### config.mk
export PLATFORM = asap7
export DESIGN_NAME = exec_ctrl_unit
export DESIGN_NICKNAME = d
export VERILOG_FILES = /design/src/rtl/exec_ctrl_pkg.sv /design/src/rtl/exec_ctrl_unit_decode.sv /design/src/rtl/exec_ctrl_unit.sv
export SDC_FILE = /design/constraint.sdc
export NUM_CORES = 1
export LEC_CHECK = 0
export BUFFER_PORTS_ARGS = -buffer_cell BUFx4_ASAP7_75t_R
export CORE_AREA = 1.5 1.5 8.2 13.3
export CORNER = BC
export CTS_CLUSTER_SIZE = 24
export DETAILED_ROUTE_END_ITERATION = 8
export DIE_AREA = 0 0 9.7 14.8
export GPL_ROUTABILITY_DRIVEN = 1
export PLACE_DENSITY = 0.78
export SLEW_MARGIN = 5
export SYNTH_ARGS = -nofsm -noshare
export SYNTH_HDL_FRONTEND = slang
export SYNTH_HIERARCHICAL = 1
export SYNTH_MINIMUM_KEEP_SIZE = 0
export SYNTH_SLANG_ARGS = --single-unit
### constraint.sdc
# times in ps, capacitances in fF
create_clock -name clk -period 290 [get_ports clk]
set_input_delay 14.5 -clock clk [delete_from_list [all_inputs] [get_ports clk]]
set_output_delay 14.5 -clock clk [all_outputs]
set_load 2 [all_outputs]
### src/rtl/exec_ctrl_pkg.sv
// Shared encodings for the execute-stage controller.
// Opcode[6:2], funct3, ALU / immediate select codes and FSM states.
package exec_ctrl_pkg;

  localparam logic [4:0] OP_LOAD   = 5'b00000;
  localparam logic [4:0] OP_IMM    = 5'b00100;
  localparam logic [4:0] OP_AUIPC  = 5'b00101;
  localparam logic [4:0] OP_STORE  = 5'b01000;
  localparam logic [4:0] OP_REG    = 5'b01100;
  localparam logic [4:0] OP_LUI    = 5'b01101;
  localparam logic [4:0] OP_BRANCH = 5'b11000;
  localparam logic [4:0] OP_JALR   = 5'b11001;
  localparam logic [4:0] OP_JAL    = 5'b11011;

  localparam logic [2:0] F3_ADD  = 3'b000;
  localparam logic [2:0] F3_SLL  = 3'b001;
  localparam logic [2:0] F3_SLT  = 3'b010;
  localparam logic [2:0] F3_SLTU = 3'b011;
  localparam logic [2:0] F3_XOR  = 3'b100;
  localparam logic [2:0] F3_SR   = 3'b101;
  localparam logic [2:0] F3_OR   = 3'b110;
  localparam logic [2:0] F3_AND  = 3'b111;

  localparam logic [3:0] ALU_ADD   = 4'b0000;
  localparam logic [3:0] ALU_SUB   = 4'b0001;
  localparam logic [3:0] ALU_AND   = 4'b0010;
  localparam logic [3:0] ALU_OR    = 4'b0011;
  localparam logic [3:0] ALU_XOR   = 4'b0100;
  localparam logic [3:0] ALU_SLL   = 4'b0101;
  localparam logic [3:0] ALU_SRL   = 4'b0110;
  localparam logic [3:0] ALU_SRA   = 4'b0111;
  localparam logic [3:0] ALU_SLT   = 4'b1000;
  localparam logic [3:0] ALU_SLTU  = 4'b1001;
  localparam logic [3:0] ALU_PASSB = 4'b1010;

  localparam logic [2:0] IMM_I    = 3'b000;
  localparam logic [2:0] IMM_S    = 3'b001;
  localparam logic [2:0] IMM_B    = 3'b010;
  localparam logic [2:0] IMM_U    = 3'b011;
  localparam logic [2:0] IMM_J    = 3'b100;
  localparam logic [2:0] IMM_NONE = 3'b111;

  localparam logic [31:0] INST_NOP = 32'h0000_0013;

  typedef enum logic [1:0] {
    ST_RUN,
    ST_FLUSH,
    ST_MD_WAIT
  } state_e;

  function automatic logic [3:0] alu_of_f3(
    input logic [2:0] f3,
    input logic       alt
  );
    logic [3:0] r;
    r = ALU_ADD;
    unique case (f3)
      F3_ADD:  r = alt ? ALU_SUB : ALU_ADD;
      F3_SLL:  r = ALU_SLL;
      F3_SLT:  r = ALU_SLT;
      F3_SLTU: r = ALU_SLTU;
      F3_XOR:  r = ALU_XOR;
      F3_SR:   r = alt ? ALU_SRA : ALU_SRL;
      F3_OR:   r = ALU_OR;
      F3_AND:  r = ALU_AND;
      default: r = ALU_ADD;
    endcase
    return r;
  endfunction

endpackage

### src/rtl/exec_ctrl_unit_decode.sv
// Combinational RV32I decoder for the X stage.
// Mul/div acceptance depends on EXEC_CTRL_MULDIV_EN.
module exec_ctrl_decode
  import exec_ctrl_pkg::*;
(
  input  logic [31:0] inst,
  input  logic        inst_valid,
  input  logic        br_eq,
  input  logic        br_lt,
  output logic [2:0]  imm_sel,
  output logic        br_un,
  output logic        bsel,
  output logic        asel,
  output logic [3:0]  alu_sel,
  output logic        is_branch,
  output logic        br_taken,
  output logic        is_transfer,
  output logic        is_md,
  output logic        illegal
);

  logic [4:0] opc;
  logic [2:0] f3;
  logic [6:0] f7;
  logic       legal, md, br, cond, xfer, live;
  logic [2:0] imm_r;
  logic       a_r, b_r, un_r;
  logic [3:0] alu_r;

  assign opc = inst[6:2];
  assign f3  = inst[14:12];
  assign f7  = inst[31:25];

  always_comb begin
    legal = 1'b0;
    md    = 1'b0;
    br    = 1'b0;
    cond  = 1'b0;
    xfer  = 1'b0;
    imm_r = IMM_NONE;
    a_r   = 1'b0;
    b_r   = 1'b0;
    un_r  = 1'b0;
    alu_r = ALU_ADD;
    if (inst[1:0] == 2'b11) begin
      unique case (opc)
        OP_REG: begin
          alu_r = alu_of_f3(f3, inst[30]);
          if (f7 == 7'b0000000) begin
            legal = 1'b1;
          end else if (f7 == 7'b0100000) begin
            legal = (f3 == F3_ADD) || (f3 == F3_SR);
          end else if (f7 == 7'b0000001) begin
`ifdef EXEC_CTRL_MULDIV_EN
            legal = 1'b1;
            md    = 1'b1;
`endif
          end
        end
        OP_IMM: begin
          imm_r = IMM_I;
          b_r   = 1'b1;
          alu_r = alu_of_f3(f3, (f3 == F3_SR) && inst[30]);
          if (f3 == F3_SLL)
            legal = (f7 == 7'b0000000);
          else if (f3 == F3_SR)
            legal = (f7 == 7'b0000000) || (f7 == 7'b0100000);
          else
            legal = 1'b1;
        end
        OP_LOAD: begin
          imm_r = IMM_I;
          b_r   = 1'b1;
          legal = (f3 != 3'b011) && (f3[2:1] != 2'b11);
        end
        OP_STORE: begin
          imm_r = IMM_S;
          b_r   = 1'b1;
          legal = !f3[2] && (f3 != 3'b011);
        end
        OP_LUI: begin
          imm_r = IMM_U;
          b_r   = 1'b1;
          alu_r = ALU_PASSB;
          legal = 1'b1;
        end
        OP_AUIPC: begin
          imm_r = IMM_U;
          a_r   = 1'b1;
          b_r   = 1'b1;
          legal = 1'b1;
        end
        OP_JAL: begin
          imm_r = IMM_J;
          a_r   = 1'b1;
          b_r   = 1'b1;
          xfer  = 1'b1;
          legal = 1'b1;
        end
        OP_JALR: begin
          imm_r = IMM_I;
          b_r   = 1'b1;
          xfer  = 1'b1;
          legal = (f3 == 3'b000);
        end
        OP_BRANCH: begin
          br    = 1'b1;
          legal = (f3[2:1] != 2'b01);
          un_r  = (f3[2:1] == 2'b11);
          cond  = f3[2] ? (br_lt ^ f3[0]) : (br_eq ^ f3[0]);
          if (cond) begin
            imm_r = IMM_B;
            a_r   = 1'b1;
            b_r   = 1'b1;
            xfer  = 1'b1;
          end
        end
        default: legal = 1'b0;
      endcase
    end
  end

  // NOP and bubbles drive the same idle selects as an illegal slot
  assign live = inst_valid && legal && (inst != INST_NOP);

  assign imm_sel     = live ? imm_r : IMM_NONE;
  assign alu_sel     = live ? alu_r : ALU_ADD;
  assign asel        = live && a_r;
  assign bsel        = live && b_r;
  assign br_un       = live && un_r;
  assign is_branch   = live && br;
  assign br_taken    = live && br && cond;
  assign is_transfer = live && xfer;
  assign is_md       = live && md;
  assign illegal     = inst_valid && !legal;

endmodule

### src/rtl/exec_ctrl_unit.sv
// Execute-stage control: decode, redirect/squash FSM, branch counters.
// EXEC_CTRL_MULDIV_EN adds the multi-cycle mul/div stall path.
module exec_ctrl_unit
  import exec_ctrl_pkg::*;
#(
  parameter int KILL_DEPTH = 1,
  parameter int CNT_W      = 16
) (
  input  logic             clk,
  input  logic             rst,
  input  logic [31:0]      inst_x,
  input  logic             inst_valid,
  input  logic             br_eq,
  input  logic             br_lt,
  output logic [2:0]       imm_sel,
  output logic             br_un,
  output logic             bsel,
  output logic             asel,
  output logic [3:0]       alu_sel,
  output logic             redirect,
  output logic             latch_x_en,
  output logic             latch_w_en,
  output logic             stall,
  output logic             illegal,
  output logic [CNT_W-1:0] br_cnt,
  output logic [CNT_W-1:0] br_taken_cnt,
  output logic             md_req,
  output logic [2:0]       md_op,
  input  logic             md_done
);

  localparam int KW = (KILL_DEPTH > 2) ? $clog2(KILL_DEPTH) : 1;

  state_e            state_q, state_d;
  logic [KW-1:0]     kill_q, kill_d;
  logic [CNT_W-1:0]  br_cnt_q, br_cnt_d;
  logic [CNT_W-1:0]  tk_cnt_q, tk_cnt_d;
  logic              d_branch, d_taken, d_xfer, d_md, d_illegal;

  exec_ctrl_decode u_dec (
    .inst        (inst_x),
    .inst_valid  (inst_valid),
    .br_eq       (br_eq),
    .br_lt       (br_lt),
    .imm_sel     (imm_sel),
    .br_un       (br_un),
    .bsel        (bsel),
    .asel        (asel),
    .alu_sel     (alu_sel),
    .is_branch   (d_branch),
    .br_taken    (d_taken),
    .is_transfer (d_xfer),
    .is_md       (d_md),
    .illegal     (d_illegal)
  );

`ifndef EXEC_CTRL_MULDIV_EN
  logic [1:0] unused_md;
  assign unused_md = {md_done, d_md};
`endif

  always_comb begin
    state_d    = state_q;
    kill_d     = kill_q;
    br_cnt_d   = br_cnt_q;
    tk_cnt_d   = tk_cnt_q;
    redirect   = 1'b0;
    latch_x_en = 1'b1;
    latch_w_en = 1'b1;
    stall      = 1'b0;
    md_req     = 1'b0;
    md_op      = 3'b000;
    unique case (state_q)
      ST_RUN: begin
        if (d_branch) begin
          br_cnt_d = br_cnt_q + CNT_W'(1);
          if (d_taken) tk_cnt_d = tk_cnt_q + CNT_W'(1);
        end
        if (d_xfer) begin
          redirect   = 1'b1;
          latch_x_en = 1'b0;
          latch_w_en = !d_branch;
          if (KILL_DEPTH > 1) begin
            state_d = ST_FLUSH;
            kill_d  = KW'(KILL_DEPTH - 2);
          end
`ifdef EXEC_CTRL_MULDIV_EN
        end else if (d_md) begin
          md_req     = 1'b1;
          md_op      = inst_x[14:12];
          stall      = 1'b1;
          latch_x_en = 1'b0;
          latch_w_en = 1'b0;
          state_d    = ST_MD_WAIT;
`endif
        end
      end
      ST_FLUSH: begin
        latch_x_en = 1'b0;
        if (kill_q == '0) state_d = ST_RUN;
        else kill_d = kill_q - KW'(1);
      end
      ST_MD_WAIT: begin
`ifdef EXEC_CTRL_MULDIV_EN
        if (md_done) begin
          state_d = ST_RUN;
        end else begin
          md_req     = 1'b1;
          md_op      = inst_x[14:12];
          stall      = 1'b1;
          latch_x_en = 1'b0;
          latch_w_en = 1'b0;
        end
`else
        state_d = ST_RUN;
`endif
      end
      default: state_d = ST_RUN;
    endcase
  end

  // a squashed slot never raises a trap
  assign illegal      = d_illegal && (state_q != ST_FLUSH);
  assign br_cnt       = br_cnt_q;
  assign br_taken_cnt = tk_cnt_q;

  always_ff @(posedge clk) begin
    if (rst) begin
      state_q  <= ST_RUN;
      kill_q   <= '0;
      br_cnt_q <= '0;
      tk_cnt_q <= '0;
    end else begin
      state_q  <= state_d;
      kill_q   <= kill_d;
      br_cnt_q <= br_cnt_d;
      tk_cnt_q <= tk_cnt_d;
    end
  end

endmodule

### asap7_excerpts/config.mk
# Some lines of asap7/config.mk
# A value set with ?= is a default, which the design's own settings replace.
export DONT_USE_CELLS          = *x1p*_ASAP7* *xp*_ASAP7*
export DONT_USE_CELLS          += SDF* ICG*
export IO_PLACER_H             ?= M4
export IO_PLACER_V             ?= M5
export PLACE_DENSITY ?= 0.60
export MIN_ROUTING_LAYER       ?= M2
export MIN_CLK_ROUTING_LAYER   ?= M4
export MAX_ROUTING_LAYER       ?= M7
### asap7_excerpts/tech.lef
# Some lines of asap7/lef/asap7_tech_1x_201209.lef
LAYER M2
  TYPE ROUTING ;
  DIRECTION HORIZONTAL ;
  WIDTH 0.018 ;
  PITCH 0.045 0.036 ;
END M2
LAYER M3
  TYPE ROUTING ;
  DIRECTION VERTICAL ;
  PITCH 0.036 ;
  WIDTH 0.018 ;
END M3
LAYER M4
  TYPE ROUTING ;
  DIRECTION HORIZONTAL ;
  PITCH 0.048 ;
  WIDTH 0.024 ;
END M4
LAYER M5
  TYPE ROUTING ;
  DIRECTION VERTICAL ;
  PITCH 0.048 ;
  WIDTH 0.024 ;
END M5
LAYER M6
  TYPE ROUTING ;
  DIRECTION HORIZONTAL ;
  PITCH 0.064 ;
  WIDTH 0.032 ;
END M6
LAYER M7
  TYPE ROUTING ;
  DIRECTION VERTICAL ;
  PITCH 0.064 ;
  WIDTH 0.032 ;
  TYPE ROUTING ;
  DIRECTION VERTICAL ;
END M7
# Some lines of asap7/lef/asap7sc7p5t_28_R_1x_220121a.lef
SITE asap7sc7p5t
  CLASS CORE ;
  SIZE 0.054 BY 0.270 ;
END asap7sc7p5t
### asap7_excerpts/setRC.tcl
# Some lines of asap7/setRC.tcl
# kohm/um and fF/um, for estimates until the routed wires are extracted.
set_layer_rc -layer M2 -resistance 4.62311E-02 -capacitance 1.84542E-01
set_layer_rc -layer M3 -resistance 3.63251E-02 -capacitance 1.53955E-01
set_layer_rc -layer M4 -resistance 2.03083E-02 -capacitance 1.89434E-01
set_layer_rc -layer M5 -resistance 1.93005E-02 -capacitance 1.71593E-01
set_layer_rc -layer M6 -resistance 1.18619E-02 -capacitance 1.76146E-01
set_layer_rc -layer M7 -resistance 1.25311E-02 -capacitance 1.47030E-01
set_wire_rc -signal -resistance 3.23151E-02 -capacitance 1.73323E-01
set_wire_rc -clock -resistance 5.13971E-02 -capacitance 1.44549E-01
### asap7_excerpts/cells.lib
/* Parts of the Liberty data used for synthesis and timing (excerpt, values as in the source).
   Cells: for some kinds of gate, the type with the most instances after synthesis (run 1). It also
   covers part of the worst setup path after layout (run 1). Some of that path's arcs have their
   delay table, in full. All files have the units and conditions of the first. Other cells,
   attributes and tables are omitted. */
/* asap7/lib/NLDM/asap7sc7p5t_INVBUF_RVT_FF_nldm_220122.lib.gz */
library (asap7sc7p5t_INVBUF_RVT_FF_nldm_211120) {
  delay_model : table_lookup;
  capacitive_load_unit (1,ff);
  leakage_power_unit : "1pW";
  time_unit : "1ps";
  voltage_unit : "1V";
  nom_temperature : 0;
  nom_voltage : 0.77;
  operating_conditions (PVT_0P77V_0C) {
    process : 1;
    temperature : 0;
    voltage : 0.77;
  }
  lu_table_template (delay_template_7x7_x1) {
    variable_1 : input_net_transition;
    variable_2 : total_output_net_capacitance;
  }
  cell (BUFx2_ASAP7_75t_R) {
    area : 0.0729;
    leakage_power () {
      value : 86.9786;
    }
    pin (Y) {
      direction : output;
      function : "A";
    }
    pin (A) {
      direction : input;
      capacitance : 0.577042;
      rise_capacitance : 0.577042;
      fall_capacitance : 0.576706;
    }
  }
  cell (BUFx3_ASAP7_75t_R) {
    area : 0.08748;
    pin (Y) {
      direction : output;
      function : "A";
      timing () {
        related_pin : "A";
        timing_sense : positive_unate;
        timing_type : combinational;
        cell_fall (delay_template_7x7_x1) {
          index_1 ("5, 10, 20, 40, 80, 160, 320");
          index_2 ("1.44, 2.88, 5.76, 11.52, 23.04, 46.08, 92.16");
          values ( \
            "12.1753, 13.7857, 16.5021, 21.2998, 30.376, 48.2728, 83.9723", \
            "13.7892, 15.4008, 18.1104, 22.91, 31.9999, 49.9048, 85.5989", \
            "16.8735, 18.4813, 21.196, 26.0084, 35.091, 52.977, 88.6855", \
            "21.4569, 23.1935, 26.0286, 30.9357, 40.0614, 57.9568, 93.6266", \
            "27.9178, 29.7985, 32.795, 37.8172, 47.0131, 64.9496, 100.498", \
            "36.7644, 38.8452, 42.1467, 47.4446, 56.6964, 74.5096, 110.114", \
            "49.6091, 51.953, 55.6697, 61.3955, 71.0156, 88.8578, 124.479" \
          );
        }
      }
    }
    pin (A) {
      direction : input;
      capacitance : 0.693513;
      rise_capacitance : 0.693366;
      fall_capacitance : 0.693513;
    }
  }
  cell (INVx1_ASAP7_75t_R) {
    area : 0.04374;
    leakage_power () {
      value : 32.6162;
    }
    pin (Y) {
      direction : output;
      function : "!A";
    }
    pin (A) {
      direction : input;
      capacitance : 0.683716;
      rise_capacitance : 0.683678;
      fall_capacitance : 0.683716;
    }
  }
}
/* asap7/lib/NLDM/asap7sc7p5t_SIMPLE_RVT_FF_nldm_211120.lib.gz */
library (asap7sc7p5t_SIMPLE_RVT_FF_nldm_250407) {
  lu_table_template (delay_template_7x7) {
    variable_1 : input_net_transition;
    variable_2 : total_output_net_capacitance;
  }
  cell (AND3x1_ASAP7_75t_R) {
    area : 0.08748;
    cell_leakage_power : 64.4823;
    leakage_power () {
      value : 64.4823;
    }
    pin (Y) {
      direction : output;
      function : "(A * B * C)";
      timing () {
        related_pin : "C";
        timing_sense : positive_unate;
        timing_type : combinational;
        cell_fall (delay_template_7x7) {
          index_1 ("5, 10, 20, 40, 80, 160, 320");
          index_2 ("0.72, 1.44, 2.88, 5.76, 11.52, 23.04, 46.08");
          values ( \
            "11.4215, 13.3751, 16.9057, 23.6723, 37.0274, 63.6743, 116.904", \
            "13.1027, 15.0537, 18.5917, 25.3606, 38.7264, 65.3638, 118.613", \
            "15.9746, 17.9579, 21.5274, 28.2997, 41.6746, 68.3109, 121.508", \
            "20.0091, 22.0642, 25.6933, 32.5355, 45.9396, 72.5796, 125.792", \
            "25.5281, 27.711, 31.4229, 38.2771, 51.6962, 78.3985, 131.616", \
            "33.1798, 35.5966, 39.5165, 46.4319, 59.8208, 86.5019, 139.816", \
            "44.1841, 46.9954, 51.2825, 58.402, 71.8316, 98.5371, 151.861" \
          );
        }
      }
    }
    pin (A) {
      direction : input;
      capacitance : 0.653322;
      rise_capacitance : 0.652422;
      fall_capacitance : 0.653322;
    }
    pin (B) {
      direction : input;
      capacitance : 0.612447;
      rise_capacitance : 0.612447;
      fall_capacitance : 0.601276;
    }
    pin (C) {
      direction : input;
      capacitance : 0.645417;
      rise_capacitance : 0.645417;
      fall_capacitance : 0.633478;
    }
  }
  cell (NAND2x1_ASAP7_75t_R) {
    area : 0.08748;
    pin (Y) {
      direction : output;
      function : "(!A) + (!B)";
      timing () {
        related_pin : "B";
        timing_sense : negative_unate;
        timing_type : combinational;
        cell_rise (delay_template_7x7) {
          index_1 ("5, 10, 20, 40, 80, 160, 320");
          index_2 ("0.72, 1.44, 2.88, 5.76, 11.52, 23.04, 46.08");
          values ( \
            "6.22961, 8.31209, 12.2772, 19.9626, 35.14, 65.3641, 125.764", \
            "7.80387, 9.91639, 13.8902, 21.6295, 36.8554, 67.1283, 127.512", \
            "10.0462, 12.84, 17.2648, 25.0184, 40.2995, 70.6058, 131.058", \
            "13.3297, 16.99, 22.7989, 31.8865, 47.2529, 77.6117, 138.115", \
            "18.2496, 23.0692, 30.6842, 42.7136, 61.0688, 91.7357, 152.261", \
            "25.8527, 32.0535, 42.1948, 58.0262, 82.2779, 119.461, 180.477", \
            "38.1517, 46.3585, 59.5284, 80.5217, 112.785, 161.697, 236.168" \
          );
        }
      }
    }
    pin (A) {
      direction : input;
      capacitance : 1.07898;
      rise_capacitance : 1.07898;
      fall_capacitance : 1.04531;
    }
    pin (B) {
      direction : input;
      capacitance : 1.08055;
      rise_capacitance : 1.07894;
      fall_capacitance : 1.08055;
    }
  }
  cell (OR3x1_ASAP7_75t_R) {
    area : 0.08748;
    cell_leakage_power : 72.8067;
    leakage_power () {
      value : 72.8067;
    }
    pin (Y) {
      direction : output;
      function : "(A) + (B) + (C)";
    }
    pin (A) {
      direction : input;
      capacitance : 0.653695;
      rise_capacitance : 0.653695;
      fall_capacitance : 0.652467;
    }
    pin (B) {
      direction : input;
      capacitance : 0.613187;
      rise_capacitance : 0.60146;
      fall_capacitance : 0.613187;
    }
    pin (C) {
      direction : input;
      capacitance : 0.646268;
      rise_capacitance : 0.633163;
      fall_capacitance : 0.646268;
    }
  }
}
/* asap7/lib/NLDM/asap7sc7p5t_SEQ_RVT_FF_nldm_220123.lib */
library (asap7sc7p5t_SEQ_RVT_FF_nldm_220123) {
  cell (DFFHQNx1_ASAP7_75t_R) {
    area : 0.2916;
    leakage_power () {
      value : 150.698;
    }
    pin (QN) {
      direction : output;
      function : "IQN";
    }
    pin (CLK) {
      direction : input;
      capacitance : 0.52201;
      rise_capacitance : 0.517449;
      fall_capacitance : 0.52201;
    }
    pin (D) {
      direction : input;
      capacitance : 0.62135;
      rise_capacitance : 0.62135;
      fall_capacitance : 0.619256;
    }
    ff (IQN,IQNN) {
      clocked_on : "CLK";
      next_state : "!D";
    }
  }
}
Cells and area after synthesis (run 1), for the excerpt's cell types
{"cell": "INVx1", "count": 41, "area_um2": 1.793}
{"cell": "DFFHQNx1", "count": 32, "area_um2": 9.331}
{"cell": "OR3x1", "count": 20, "area_um2": 1.750}
{"cell": "AND3x1", "count": 19, "area_um2": 1.662}
{"cell": "BUFx2", "count": 14, "area_um2": 1.021}
{"cell": "NAND2x1", "count": 13, "area_um2": 1.137}
{"cell": "BUFx3", "count": 4, "area_um2": 0.350}
{"cell": "other types (32)", "count": 152, "area_um2": 17.525}
{"cell": "total", "count": 295, "area_um2": 34.569}

Cell delays on the worst setup path of the routed design (run 1)
With extracted wires. A load is pins plus wire; the timer also models wire resistance, so a delay can differ from the table's value at that load.
{"block": "layout_path_start", "path_type": "input to output", "port_arrival_ps": 14.5}
{"cell": "BUFx4", "pins": "A to Y", "edges": "fall to fall", "input_wire_delay_ps": 0.1, "input_slew_ps": 0.2, "fanout": 8, "load_fF": 6.57, "arc_delay_ps": 20.2, "t_out_ps": 34.8}
{"cell": "AND2x2", "pins": "A to Y", "edges": "fall to fall", "input_wire_delay_ps": 0.4, "input_slew_ps": 14.6, "fanout": 3, "load_fF": 1.99, "arc_delay_ps": 18.8, "t_out_ps": 54.0}
{"cell": "AND3x1", "pins": "C to Y", "edges": "fall to fall", "input_wire_delay_ps": 0.2, "input_slew_ps": 8.8, "fanout": 6, "load_fF": 4.41, "arc_delay_ps": 21.5, "t_out_ps": 75.7}
{"cell": "AO21x1", "pins": "B to Y", "edges": "fall to fall", "input_wire_delay_ps": 0.5, "input_slew_ps": 25.2, "fanout": 1, "load_fF": 0.72, "arc_delay_ps": 19.0, "t_out_ps": 95.2}
{"cell": "AO222x2", "pins": "C1 to Y", "edges": "fall to fall", "input_wire_delay_ps": 0.1, "input_slew_ps": 7.4, "fanout": 1, "load_fF": 0.77, "arc_delay_ps": 27.3, "t_out_ps": 122.6}
{"cell": "OA21x2", "pins": "A1 to Y", "edges": "fall to fall", "input_wire_delay_ps": 0.1, "input_slew_ps": 9.4, "fanout": 3, "load_fF": 2.52, "arc_delay_ps": 19.7, "t_out_ps": 142.4}
{"cell": "BUFx3", "pins": "A to Y", "edges": "fall to fall", "input_wire_delay_ps": 0.1, "input_slew_ps": 10.9, "fanout": 12, "load_fF": 13.47, "arc_delay_ps": 23.5, "t_out_ps": 166.0}
{"cell": "OA211x2", "pins": "C to Y", "edges": "fall to fall", "input_wire_delay_ps": 1.0, "input_slew_ps": 27.7, "fanout": 3, "load_fF": 2.92, "arc_delay_ps": 37.5, "t_out_ps": 204.6}
{"cell": "NAND2x1", "pins": "B to Y", "edges": "fall to rise", "input_wire_delay_ps": 0.4, "input_slew_ps": 15.2, "fanout": 1, "load_fF": 0.65, "arc_delay_ps": 8.7, "t_out_ps": 213.7}
{"cell": "BUFx4", "pins": "A to Y", "edges": "rise to rise", "input_wire_delay_ps": 0.1, "input_slew_ps": 10.3, "fanout": 1, "load_fF": 2.30, "arc_delay_ps": 19.0, "t_out_ps": 232.7}
{"block": "layout_path_end", "t_arrival_ps": 233.0, "required_time_ps": 275.5, "path_slack_ps": 42.5}

==> impl_metrics.env, run 1 <==
export IMPL_min_path_type="in2reg"
export IMPL_grt_pass1_wl_mm=1.275
export IMPL_grt_pass1_vias=2832
export IMPL_regArea_um2=9.331
export IMPL_cts_tree="done"
export IMPL_netlist_instances=294
export IMPL_fin_crit_sh_pct=85.33
export IMPL_clkLatencyLatePin_ps=41
export IMPL_path_class="in2out"
export IMPL_wl_per_cell_um=1.693
export IMPL_slew_headroom_pct=53.36
export IMPL_finalSetupViolations=0
export IMPL_crit_required_ps=276
export IMPL_place_congestion=0.5296
export IMPL_num_io_pins=89
export IMPL_drive_gt1_share_pct=45.36
export IMPL_wl_um=784
export IMPL_end_kind="primary output"
export IMPL_synth_cell_area_um2=34.50
export IMPL_syn_area_per_cell_um2=0.1173
export IMPL_power_density_mw_per_mm2=7418
export IMPL_dr_first_iter_drc_count=32
export IMPL_cts_max_path_buffers=2
export IMPL_antenna_left=0
export IMPL_finalHoldViolCount=0
export IMPL_tightest_slew_ps=149.2
export IMPL_grt_max_degree=31
export IMPL_synth_warnings=33
export IMPL_tns_ps=0
export IMPL_fin_util_pct=58.63
export IMPL_remaining_drc_errors=0
export IMPL_p_leak_nw=30.62
export IMPL_numCtsBuffers=5
export IMPL_die_h_um=14.80
export IMPL_crit_arrival_ps=233
export IMPL_syn2layout_area_growth_pct=31.07
export IMPL_dpl_hpwl_um=659.9
export IMPL_layout_nets=414
export IMPL_status="finished clean"
export IMPL_clockRootBuffer="BUFx4"
export IMPL_fillers=432
export IMPL_crit_fanout=12
export IMPL_clock_sinks=32
export IMPL_overflow=0
export IMPL_grtUsageTotal_pct=6.702
export IMPL_clkTransAtPathRegs_ps=15
export IMPL_cpMaxStageDelayCell="OA211x2"
export IMPL_htree_levels=2
export IMPL_startpoint_type="input port"
export IMPL_path_cells="BUFx4 -> AND2x2 -> AND3x1 -> AO21x1 -> AO222x2 -> OA21x2 -> BUFx3 -> OA211x2 -> NAND2x1 -> BUFx4"
export IMPL_die_width_um=9.700
export IMPL_rows=43
export IMPL_min_from="rst"
export IMPL_slowest_delay_ps=38
export IMPL_timing_rr_start="br_cnt[0]"
export IMPL_die_area_um2=143.6
export IMPL_dr_total_vias=2859
export IMPL_maxSlewViolCount=0
export IMPL_fp_coreArea_um2=77.11
export IMPL_start_util_pct=44.73
export IMPL_cap_violations=0
export IMPL_min_period_ps=247.5
export IMPL_multi_input_area_um2=21.05
export IMPL_cp_startpoint="inst_x[5]"
export IMPL_path_common_cell="BUFx4"
export IMPL_skew_ps=1.800
export IMPL_cts_setup_buffers=0
export IMPL_routed_via_density=6.175
export IMPL_worst_ir_drop_vdd_mv=2.764
export IMPL_first_pass_iters=3
export IMPL_rsz0062_at_grt="false"
export IMPL_fmax_ghz=4.041
export IMPL_antenna_diode_count=0
export IMPL_io_buffers=82
-- registers in the layout (all words and copies together) (netlist names) --
signal        cells
br_cnt           16
br_taken_cnt     16
-- critical path, delay by kind of cell --
| kind | cells | cell delay [ps] |
|---|---|---|
| compound gates | 4 | 104 |
| buf+inv | 3 | 63 |
| simple gates | 3 | 49 |
-- final timing paths --
| check | slack [ps] | cells after the start | end |
|---|---|---|---|
| hold / removal | 7 | 4 | br_taken_cnt[13] |
| hold reg to reg | 49 | 2 | br_cnt[15] |
| setup / recovery | 43 | 10 | latch_w_en |
| setup reg to reg | 106 | 4 | br_cnt[6] |
-- placed cells by master, fill, tap and decap left out, types with 3 or more instances in the layout --
cell,count
AND2x2,17
AND3x1,19
AND3x4,6
AND4x1,3
AND5x1,3
AO21x1,13
BUFx2,4
BUFx3,11
BUFx4,87
DFFHQNx1,32
INVx1,41
NAND2x1,13
NOR2x1,11
NOR3x1,3
OA211x2,7
OA21x2,8
OAI21x1,12
OR2x2,11
OR3x1,20
OR4x1,11
OR5x1,11
TIELOx1,5
XNOR2x2,9
-- cell type report --
cell class,instances,area share (%)
Timing Repair Buffer,95,20.96
Inverter,42,4.095
Tie cell,5,0.4837
Tap cell,86,5.547
Clock buffer,8,1.709
Sequential cell,32,20.64
Multi-Input combinational cell,195,46.57
-- per-stage QoR --
stage               cell area (µm²)  hold WS [ps]  worst slack (ps)  cells  power, mW
finish                        45.21         6.611             42.53    463     0.3354
global route                  45.21         4.856             37.66    463     0.3437
CTS                           45.21         5.769             42.55    463     0.3365
detailed placement            44.29         27.97            0.3523    453     0.2256
global placement              44.29         27.64             2.355    453     0.2253
floorplan                     34.63         9.234             9.595    297     0.2070
-- report_power, final --
part | total (mW) | internal [mW] | switching (mW)
clock | 0.115 | 0.0583 | 0.0567
sequential | 0.166 | 0.166 | 0.00000705
combinational | 0.0544 | 0.0295 | 0.0249
total | 0.335 | 0.254 | 0.0815
-- what timing repair did --
item,CTS,global route
hold buffers,2,0
resized for setup,0,0
endpoints found under the hold margin,2,0
-- routing by layer --
layer,wire (µm),global-route usage (%),vias up
M7,0,0,-
M6,0,0,0
M5,39,2.973,0
M4,58,2.453,44
M3,437,15.94,144
M2,249,10.96,1504
M1,-,-,1167
No activity file was read; power rests on OpenSTA's default activity.
==> run 2: changes to the inputs <==
HOLD_SLACK_MARGIN = 12.0   (was default)
==> run 2 against run 1 <==
Via count down 0.77%. Register-to-register slack worse by 7 ps. Hold slack better by 13 ps. Critical path depth stayed put. Die area is the same. Global-route usage unchanged. Clock skew barely moved. Fmax about the same. Non-clock buffer count rose by 1. Utilization increased by 0.095 points.
==> impl_metrics.env, run 2 (same netlist as run 1, synthesis figures left out) <==
export IMPL_dr_total_vias=2837
export IMPL_finalHoldViolCount=0
export IMPL_dr_first_iter_drc_count=34
export IMPL_antenna_diode_count=0
export IMPL_status="finished clean"
export IMPL_clkLatencyLatePin_ps=41
export IMPL_post_cts_resized=0
export IMPL_placed_area_um2=44.29
export IMPL_fin_crit_sh_pct=85.34
export IMPL_finalSetupViolations=0
export IMPL_clockRootBuffer="BUFx4"
export IMPL_clock_sinks=32
export IMPL_crit_arrival_ps=233
export IMPL_min_period_ps=247.5
export IMPL_rsz0062_at_grt="false"
export IMPL_io_buffers=82
export IMPL_tightest_slew_ps=148.4
export IMPL_numCtsBuffers=5
export IMPL_power_density_mw_per_mm2=7394
export IMPL_remaining_drc_errors=0
export IMPL_grt_max_degree=31
export IMPL_syn2layout_area_growth_pct=31.28
export IMPL_die_width_um=9.700
export IMPL_worst_ir_drop_vdd_mv=2.755
export IMPL_drive_gt1_share_pct=45.50
export IMPL_cts_tree="done"
export IMPL_combPwrFrac_pct=16.2
export IMPL_rows=43
export IMPL_p_clk_share_pct=34.2
export IMPL_tns_ps=0
export IMPL_p_sw_share_pct=24.18
export IMPL_num_io_pins=89
export IMPL_grtUsageTotal_pct=6.702
export IMPL_cts_max_path_buffers=2
export IMPL_p_int_mw=0.2538
export IMPL_first_pass_iters=3
export IMPL_final_common_cell="BUFx4"
export IMPL_htree_levels=2
export IMPL_crit_required_ps=276
export IMPL_layout_nets=415
export IMPL_total_power_mw=0.3348
export IMPL_p_seq_share_pct=49.6
export IMPL_clkTransAtPathRegs_ps=15
export IMPL_maxSlewViolCount=0
export IMPL_overflow=0
export IMPL_skew_ps=1.822
export IMPL_cap_violations=0
export IMPL_fmax_ghz=4.041
export IMPL_wl_um=780
export IMPL_switching_power_mw=0.08096
export IMPL_layout_common_cells="87 x BUFx4, 41 x INVx1, 32 x DFFHQNx1"
export IMPL_startpoint_type="input port"
export IMPL_regArea_um2=9.331
export IMPL_multi_input_area_um2=21.05
export IMPL_p_leak_nw=30.69
export IMPL_start_util_pct=44.73
export IMPL_grt_pass1_vias=2831
export IMPL_min_path_type="in2reg"
export IMPL_dpl_hpwl_um=659.9
export IMPL_hold_ws_ps=19.59
export IMPL_antenna_left=0
export IMPL_die_h_um=14.80
export IMPL_fp_coreArea_um2=77.11
export IMPL_fin_area_um2=45.29
export IMPL_slew_headroom_pct=53.62
export IMPL_crit_fanout=12
export IMPL_fillers=434
export IMPL_path_class="in2out"
export IMPL_die_area_um2=143.6
export IMPL_wl_per_cell_um=1.681
export IMPL_place_congestion=0.5296
export IMPL_end_kind="primary output"
export IMPL_routed_via_density=6.114
export IMPL_grt_pass1_wl_mm=1.275
## run 2: cell types whose count changed in the layout (fill, tap and decap cells not counted)
cell,before,now
BUFx2,4,5
## run 2: per-layer routing
layer	vias to the layer above	global-route usage, %	wire [µm]
M5	0	2.973	39
M2	1476	10.96	245
M1	1169	-	-
M3	148	15.94	434
M7	-	0	0
M4	44	2.453	60
M6	0	0	0
## run 2: final timing paths
path | from | to | slack, ps | cells past startpoint
worst max-delay path | inst_x[5] | latch_w_en | 43 | 10
worst min-delay path | rst | br_taken_cnt[13] | 20 | 5
worst max register to register | br_taken_cnt[5] | br_taken_cnt[13] | 100 | 5
worst min register to register | br_cnt[15] | br_cnt[15] | 49 | 2
## run 2: what timing repair did
| action | in CTS | in global routing |
|---|---|---|
| endpoints found under the hold margin | 2 | 0 |
| setup buffers | 0 | 0 |
| hold buffers | 3 | 0 |
## run 2: worst max-delay path: stages
cell     delay, ps
BUFx4           20
AND2x2          19
AND3x1          22
AO21x1          19
AO222x2         27
OA21x2          20
BUFx3           24
OA211x2         37
NAND2x1          9
BUFx4           19
## run 2: cell type report
cell class                 count  share of cell area (%)
clock buffer                   8                   1.706
inverter                      42                   4.089
multi-input combinational    195                   46.49
sequential                    32                   20.61
tap                           86                   5.538
tie                            5                  0.4829
timing repair buffer          96                   21.09
## run 2: per-stage QoR
step                      cells  setup WS (ps)  utilization, %
after floorplan             297          9.595               -
after global placement      453          2.355           57.44
after detailed placement    453         0.3523           57.44
after CTS                   464          42.55           58.73
after global routing        464          37.66           58.73
final                       464          42.51           58.73
## run 2: power by group through the flow
stage                     logic [mW]  clock network, mW  registers, mW
after CTS                     0.0543              0.116          0.166
final                         0.0543              0.114          0.166
after global routing          0.0565              0.121          0.166
after global placement        0.0534                  0          0.172
after detailed placement      0.0537                  0          0.172
after floorplan               0.0352                  0          0.172
==> run 3: changes to the inputs <==
CORE_AREA = 1 1 7.7 12.8   (was 1.5 1.5 8.2 13.3)
DIE_AREA = 0 0 8.7 13.8   (was 0 0 9.7 14.8)
==> run 3 against run 2 <==
Non-clock buffer count stayed put. Design area stayed put. Fmax is 0.98% lower. Critical endpoint unchanged. Clock-buffer cell count stayed put. Global-route usage is 0.91 points higher.
==> impl_metrics.env, run 3 (same netlist as run 1, synthesis figures left out) <==
export IMPL_min_period_ps=250.0
export IMPL_layout_setup_ws_ps=40.05
export IMPL_die_width_um=8.700
export IMPL_clock_sinks=32
export IMPL_num_io_pins=89
export IMPL_grt_util_m2_pct=11.92
export IMPL_min_path_type="in2reg"
export IMPL_rows=43
export IMPL_io_buffers=82
export IMPL_p_int_mw=0.2535
export IMPL_numCtsBuffers=5
export IMPL_wl_um=727
export IMPL_overflow=0
export IMPL_clkLatencyLatePin_ps=40
export IMPL_startpoint_type="input port"
export IMPL_cpMaxStageDelayCell="OA211x2"
export IMPL_path_cells="BUFx4 -> BUFx3 -> NOR2x1 -> AND3x1 -> AO21x1 -> AO222x2 -> OA21x2 -> BUFx3 -> OA211x2 -> NAND2x1 -> BUFx4"
export IMPL_grt_use_m4_pct=2.617
export IMPL_syn2layout_area_growth_pct=31.28
export IMPL_path_delay_family="compound AO/OA/AOI/OAI gates"
export IMPL_crit_arrival_ps=235
export IMPL_slew_headroom_pct=54.65
export IMPL_post_cts_resized=0
export IMPL_dpl_hpwl_um=608.6
export IMPL_start_util_pct=44.73
export IMPL_dr_first_iter_drc_count=40
export IMPL_dr_total_vias=2851
export IMPL_dp_cells=453
export IMPL_fin_util_pct=58.73
export IMPL_place_congestion=0.5436
export IMPL_antenna_diode_count=0
export IMPL_fin_crit_sh_pct=86.19
export IMPL_grt_pass1_vias=2859
export IMPL_cts_tree="done"
export IMPL_top_usage_layer="M3"
export IMPL_remaining_drc_errors=0
export IMPL_layout_common_cells="87 x BUFx4, 41 x INVx1, 32 x DFFHQNx1"
export IMPL_skew_ps=1.721
export IMPL_p_leak_nw=30.70
export IMPL_clkTransAtPathRegs_ps=15
export IMPL_status="finished clean"
export IMPL_dp_slack_ps=-5.639
export IMPL_p_sw_share_pct=24.12
export IMPL_fp_coreArea_um2=77.11
export IMPL_maxSlewViolCount=0
export IMPL_die_h_um=13.80
export IMPL_final_common_cell="BUFx4"
export IMPL_grtUsageTotal_pct=7.608
export IMPL_tightest_slew_ps=145.1
export IMPL_finalHoldViolCount=0
export IMPL_worst_ir_drop_vdd_mv=2.290
export IMPL_cts_max_path_buffers=2
export IMPL_die_area_um2=120.1
export IMPL_switching_power_mw=0.08056
export IMPL_stdcell_count=464
export IMPL_drive_gt1_share_pct=45.50
export IMPL_total_power_mw=0.3341
export IMPL_slowest_delay_ps=38
export IMPL_path_class="in2out"
export IMPL_antenna_left=0
export IMPL_hold_buffers=3
export IMPL_grt_max_degree=31
export IMPL_hold_ws_ps=20.70
export IMPL_power_density_mw_per_mm2=7377
export IMPL_cp_num_buf_inv=4
export IMPL_finalSetupViolations=0
export IMPL_cap_violations=0
export IMPL_end_kind="primary output"
export IMPL_crit_fanout=12
export IMPL_crit_required_ps=276
export IMPL_wl_per_cell_um=1.567
export IMPL_clockRootBuffer="BUFx4"
export IMPL_use_m3_pct=17.94
export IMPL_p_seq_share_pct=49.7
export IMPL_cts_setup_buffers=0
export IMPL_fmax_ghz=4.001
export IMPL_combPwrFrac_pct=16.1
export IMPL_first_pass_iters=4
export IMPL_routed_via_density=6.144
export IMPL_htree_levels=2
export IMPL_grt_pass1_wl_mm=1.208
export IMPL_fillers=449
export IMPL_layout_nets=415
export IMPL_rsz0062_at_grt="false"
export IMPL_p_clk_share_pct=34.1
==> run 3: cell counts in the layout (fill, tap and decap cells not counted) <==
No cell type changed its count.
==> run 3: layer usage <==
layer  up-vias  wire length (µm)
M7           -                 0
M5           0                46
M3         153               402
M2        1478               222
M1        1168                 -
M6           0                 0
M4          52                55
==> run 3: final timing paths <==
kind                           end             from  slack [ps]  depth (start not counted)
setup reg to reg  br_taken_cnt[13]  br_taken_cnt[5]          99                          5
setup / recovery        latch_w_en        inst_x[2]          40                         11
hold reg to reg         br_cnt[15]       br_cnt[15]          49                          2
hold / removal    br_taken_cnt[13]              rst          21                          5
==> run 3: worst min-delay path, stage by stage <==
cell and delay, ps:
BUFx2 10, BUFx4 16, BUFx2 14, AOI21x1 6, BUFx2 12
==> run 3: cell type report <==
type | count | area [µm²] | area share, %
tie cells | 5 | 0.2187 | 0.4829
multi-input cells | 195 | 21.05 | 46.49
clock buffers | 8 | 0.7727 | 1.706
repair buffers | 96 | 9.550 | 21.09
flip-flops and latches | 32 | 9.331 | 20.61
inverters | 42 | 1.852 | 4.089
well taps | 86 | 2.508 | 5.538
==> run 3: metrics by stage <==
stage | cell area, µm² | TNS [ps]
5_1_grt | 45.29 | 0
3_3_place_gp | 44.29 | -3.733
2_1_floorplan | 34.63 | 0
4_1_cts | 45.29 | 0
3_5_place_dp | 44.29 | -11.73
6_report | 45.29 | 0
==> run 3: power groups by stage <==
| stage | Clock [mW] | Combinational (mW) | Sequential (mW) |
|---|---|---|---|
| 2_1_floorplan | 0 | 0.0352 | 0.172 |
| 3_3_place_gp | 0 | 0.0529 | 0.172 |
| 3_5_place_dp | 0 | 0.0533 | 0.172 |
| 4_1_cts | 0.116 | 0.0539 | 0.166 |
| 5_1_grt | 0.121 | 0.0559 | 0.166 |
| 6_report | 0.114 | 0.0539 | 0.166 |
